File: config.mk
export PLATFORM = ihp-sg13g2
export DESIGN_NAME = lsb_serial_deserializer
export DESIGN_NICKNAME = d
export VERILOG_FILES = /design/src/rtl/lsb_serial_deserializer.sv
export SDC_FILE = /design/constraint.sdc
export NUM_CORES = 1
export LEC_CHECK = 0
export ABC_AREA = 1
export BUFFER_PORTS_ARGS = -buffer_cell sg13g2_buf_2
export CORE_AREA = 18 18 81 84
export DETAILED_ROUTE_END_ITERATION = 12
export DIE_AREA = 0 0 99 102
export SLEW_MARGIN = 30
export SYNTH_ARGS = -nofsm -noshare
export SYNTH_HDL_FRONTEND = slang
export SYNTH_SLANG_ARGS = --single-unit
export TNS_END_PERCENT = 30
File: constraint.sdc
create_clock -name clk -period 0.87 [get_ports clk]
set_clock_uncertainty 0.05 [all_clocks]
set_input_delay 0.087 -clock clk [delete_from_list [all_inputs] [get_ports clk]]
set_output_delay 0.087 -clock clk [all_outputs]
set_load 0.005 [all_outputs]
File: src/rtl/lsb_serial_deserializer.sv
// lsb_serial_deserializer: packs an LSB-first bit stream into WIDTH-bit words and buffers them in a DEPTH-entry FIFO with a valid/ready output and sticky overflow. Ports: clk, areset (async, active-high), sync_clr, bit_in, bit_valid, out_data, out_valid, out_ready, fifo_level, overflow.
module lsb_serial_deserializer #(
  parameter int WIDTH = 4,
  parameter int DEPTH = 2
) (
  input  logic                     clk,
  input  logic                     areset,
  input  logic                     sync_clr,
  input  logic                     bit_in,
  input  logic                     bit_valid,
  output logic [WIDTH-1:0]         out_data,
  output logic                     out_valid,
  input  logic                     out_ready,
  output logic [$clog2(DEPTH):0]   fifo_level,
  output logic                     overflow
);
  localparam int AW = $clog2(DEPTH);
  localparam int LW = AW + 1;
  localparam int CW = $clog2(WIDTH);
  logic [WIDTH-2:0] acc;
  logic [WIDTH-1:0] word;
  logic [WIDTH-1:0] mem [DEPTH];
  logic [CW-1:0]    cnt;
  logic [AW-1:0]    wp, rp;
  logic             done, pop, push;
  always_comb begin
    word = {bit_in, acc};
    done = bit_valid && !sync_clr && cnt == CW'(WIDTH - 1);
    pop  = out_valid && out_ready;
    push = done && (fifo_level != LW'(DEPTH) || pop);
  end
  assign out_valid = fifo_level != '0;
  assign out_data  = mem[rp];
  always_ff @(posedge clk or posedge areset)
    if (areset) begin
      acc        <= '0;
      cnt        <= '0;
      wp         <= '0;
      rp         <= '0;
      fifo_level <= '0;
      overflow   <= 1'b0;
    end else begin
      if (sync_clr) begin
        acc <= '0;
        cnt <= '0;
      end else if (bit_valid) begin
        acc <= word[WIDTH-1:1];
        cnt <= done ? '0 : cnt + CW'(1);
      end
      overflow <= sync_clr ? 1'b0 : overflow | (done & !push);
      if (push) wp <= wp + AW'(1);
      if (pop) rp <= rp + AW'(1);
      fifo_level <= fifo_level + LW'(push) - LW'(pop);
    end
  always_ff @(posedge clk)
    if (push) mem[wp] <= word;
endmodule

# --- Yosys cells after proc, flatten, opt, wreduce, memory -nomap -nowiden ---
# Memory sizes are Yosys's and may differ from the RTL's.
# Cells that the tools add are included.
totals:
  reg_bits: 10
  ram_bits: 8
  in_bits: 6
  output_inout_bits: 8
  mem_count: 1
mem_list:
  columns: ["memory", "depth", "word_bits", "rd", "rd_ports_with_merged_regs", "write_ports", "line_no", "rtl"]
  rows:
  - ["mem", 2, 4, 1, 0, 1, "22", "logic [WIDTH-1:0] mem [DEPTH];"]
classes:
  add_sub_neg: 5
  eq_ne: 2
  mux: 8
  bitwise_logic: 2
  reduce_logical: 9
op_table:
  columns: ["operator", "n"]
  rows:
  - ["2-bit two-way mux", 3]
  - ["3-bit two-way mux", 2]
  - ["1-bit logical AND", 4]
  - ["2-bit nonzero test", 2]
  - ["1-bit two-way mux", 3]
  - ["1-bit adder (second input constant)", 2]
  - ["2-bit by 1-bit adder with 2-bit output", 1]
  - ["2-bit by 1-bit adder with 2-bit output (second input constant)", 1]
  - ["2-bit == test (second input constant)", 1]
  - ["1-bit zero test", 2]
  - ["2-bit != test (second input constant)", 1]
  - ["2-bit by 1-bit subtractor with 2-bit output", 1]
  - ["1-bit AND", 1]
  - ["1-bit logical OR", 1]
  - ["1-bit OR", 1]

# --- Logic depth before layout (Yosys ltp) ---
logic_depth:
  ltp_word: 8
  depth_mapped: 9
  ltp_nobuf: 9

# --- Worst setup path before layout ---
# No wires, ideal clock.
synth_timing:
  kind: "reg2reg"
  start: "register cnt[0]"
  end: "memory mem[0][0]"
  setup_time_ps: 129
  t_arrival_ps: 677
  t_required_ps: 691
  setup_slack_ps: 14
  stages_incl_launch_ff: 6
  n_path_buf: 0
  synth_period_minus_slack_ps: 856
  cell_sequence: "dfrbpq_1 -> nand2_1 -> nor2_2 -> and2_2 -> nand2b_2 -> o21ai_1"
synth_between:
  elab_chain_len: 5
synth_rtl:
  columns: ["element", "line_no", "rtl"]
  rows:
  - ["start, declared", "23", "logic [CW-1:0] cnt;"]
  - ["start signal, assigned", "48", "cnt <= done ? '0 : cnt + CW'(1);"]
  - ["2-bit == test", "28", "done = bit_valid && !sync_clr && cnt == CW'(WIDTH - 1);"]
  - ["1-bit logical AND", "28", null]
  - ["1-bit logical AND", "30", "push = done && (fifo_level != LW'(DEPTH) || pop);"]
  - ["1-bit two-way mux", "56", "if (push) mem[wp] <= word;"]
  - ["1-bit two-way mux (not written as such)", "56", null]
  - ["end, declared", "22", null]
# No other way between the ends.

# --- Worst setup path after layout ---
layout_timing:
  start: "register cnt[0]"
  end: "register fifo_level[1]"
layout_between:
  elab_chain_len: 5
layout_rtl:
  columns: ["element", "line_no", "rtl"]
  rows:
  - ["2-bit == test", "28", null]
  - ["1-bit logical AND", "28", null]
  - ["1-bit logical AND", "30", null]
  - ["2-bit by 1-bit adder with 2-bit output", "53", "fifo_level <= fifo_level + LW'(push) - LW'(pop);"]
  - ["2-bit by 1-bit subtractor with 2-bit output", "53", null]
  - ["end signal, assigned", "53", null]
  - ["end, declared", "14", "output logic [$clog2(DEPTH):0] fifo_level,"]
# No other way between the ends.
# A chain may end at the register's enable or synchronous reset.

==> metrics.txt <==
Tot GR Track Use 4.06%; multi-input logic area slightly above 600 sq um; fin nets 138; CTS Buf Count 5; Sink Count 18; f_max 1060 MHz; R2R cell count 8; Hold Buf Count CTS 0; Yosys Warn Count 1; Port Buf Inserts 13; Metal3 wire length around 1100 um; area growth from synthesis to layout 25.3%; most frequent cell after synthesis nand2_1; Final Util 47.7%; Post-Route WL 2550 um; sequential share of the synthesized area 57.8%; # rows 17; critical path type reg2reg; Post-synth top cells 23 x nand2_1, 18 x dfrbpq_1, 13 x o21ai_1; clk buf depth 2; CP max FO 3; share of power burned in registers a little over three fifths; CTS root buf buf_2; clk slew on worst S/H paths ~0.060 ns; area leader, netlist dfrbpq_1; Psw 490 uW; Pins Over Slew Limit 0; initial antenna violation count 0; Fill cells ~260; vias per cell 5.15; CTS tree done; H-tree depth 2; Tcrit/Tclk final 109%; PD cells 1150 nW/um^2; routed len/inst between 15 and 20 um; final hold violations 0; Die Wd roughly 99 um; peak supply drop 6920 uV; # setup viols final 7; via count 680; fin crit period 0.946 ns; RSZ-0062 raised after global routing true; worst min path class in2reg; Comb pwr share 23.1%; final instance area 1910 sq um; Worst setup EP type flop; Die Y 102 um; pre-CTS setup slack -0.0366 ns; Clk pwr share 13.8%; Post-Place Cell Area about 1800 sq um; crit start category flop; final setup margin -0.0761 ns; Routed Antenna Nets 0; arrival time at the worst endpoint 0.98 ns; first-pass GRT wire length 4310 um; insertion delay to the later sink of the worst-skew pair 0.19 ns; Synth Instances 88; register area 891 sq um; status finished with violations; WHS Path Cells 3; Metal2 WL 1410 um; MaxCap Viol Count 0; Pint 1710 uW; Slew @ Worst Pin 0.226 ns; Mean Syn Cell Area 17.3 sq um; die area 10100 sq um; cell area after synthesis approximately 1500 sq um; Initial Util a little under two fifths; TNS Setup -0.198 ns; routability cong. 0.478; failing checks setup timing; Req. time, crit path 0.90 ns; first-pass iteration count of the detailed router 4; share of layout cells above drive strength 1 29.5%; Synth Flop Type dfrbpq_1; flops & latches, synth 18; initial drt markers 46; Ports 14; core region area 4010 sq um; detailed placement HPWL 1810 um; largest net degree at the start of global routing 9; Synth top area share between 50% and 60%; Hold WS ~0.045 ns; Sw Share 22.3%; max-fanout violation count 0; Congestion Overflow GR 0; DRC violations left 0; Pleak around 0.13 uW; vias in the first global route approximately 740; Synth cell types 19; largest cells by area after synthesis dfrbpq_1 58%, nand2_1 11%, o21ai_1 7.7%, mux2_1 4.8%, inv_1 2.9%; Well Taps 0; R2R setup slack -0.08 ns; Antenna Cells 0; relative slew slack 91.0%; DR WL Metal4 37 um
==> worst paths after layout <==
check	from	to
setup reg to reg	cnt[0]	fifo_level[1]
max in group asynchronous	areset	wp
min in group asynchronous	areset	fifo_level[1]
hold / removal	bit_valid	cnt[1]
setup / recovery	cnt[0]	fifo_level[1]
hold reg to reg	mem[1][1]	mem[1][1]
==> critical path, cell delays in order (launching register included) <==
cell and delay (ns):
dfrbpq_2 0.20, nand2_2 0.06, nor2_2 0.08, buf_1 0.08, nand3_1 0.14, nand2_2 0.08, nand2_2 0.05, nand2_1 0.05
nand2_2 0.05
==> layer usage <==
layer	vias up	GRT usage, %	part of all wire, %
Metal1	375	-	-
Metal2	297	10.1	55
Metal3	8	6.50	43
Metal4	0	0	1.4
Metal5	-	0	0
==> final cells by class <==
| class | count | share of cell area, % |
|---|---|---|
| clock buffer | 5 | 2.37 |
| clock inverter | 2 | 0.569 |
| inverter | 9 | 2.94 |
| multi-input combinational | 60 | 31.8 |
| sequential | 18 | 46.6 |
| tie | 8 | 3.04 |
| timing repair buffer | 30 | 12.7 |
==> cell usage in the layout (no fill, tap or decap) <==
cell and instances:
and2_2 1, nand2b_2 2, o21ai_1 13, inv_1 9, buf_1 16, xor2_1 1
inv_4 1, nand3_1 2, nor2_1 3, nor2_2 1, a21oi_1 1, nor3_2 1
nand2_2 8, nand3b_1 1, dfrbpq_1 13, mux2_1 4, a21o_1 1, tiehi 8
buf_2 19, dfrbpq_2 5, inv_2 1, nand2_1 18, xnor2_1 3
==> logic make-up (layout without fill, tap and decap cells) <==
| logic type | count (synthesis) | count (layout) | share of synthesized area [%] |
|---|---|---|---|
| AOI/OAI and AO/OA | 15 | 15 | 9.16 |
| xor gates and xnor gates | 4 | 4 | 3.80 |
| buffers and inverters | 9 | 46 | 3.57 |
| DFF | 18 | 18 | 57.8 |
| muxes | 4 | 4 | 4.76 |
| other | 1 | 8 | 0.476 |
| and+or+nand+nor | 37 | 37 | 20.5 |
==> what timing repair did <==
| item | 4_1_cts | 5_1_grt |
|---|---|---|
| endpoints found under the hold margin | 0 | 0 |
| pin swaps | 7 | 5 |
| setup buffers | 5 | 1 |
| gates resized for setup | 5 | 7 |
| setup endpoints to repair | 14 | 15 |
==> state kept, by name, summed over array words and instances (netlist names) <==
name	flops
acc	3
cnt	2
fifo_level	2
mem	8
overflow	1
rp	1
wp	1
==> power by group through the flow <==
stage          combinational [uW]  clock [uW]  sequential, uW
3_3_place_gp                  445           0            1390
4_1_cts                       488         316            1380
6_report                      507         303            1390
5_1_grt                       575         363            1400
2_1_floorplan                 267           0            1380
3_5_place_dp                  457           0            1390
==> through the flow <==
| step | power (uW) | std cells |
|---|---|---|
| floorplan | 1640 | 95 |
| global placement | 1830 | 119 |
| detailed placement | 1850 | 119 |
| CTS | 2190 | 131 |
| global route | 2340 | 132 |
| finish | 2200 | 132 |
(Power assumes the default switching activity.)
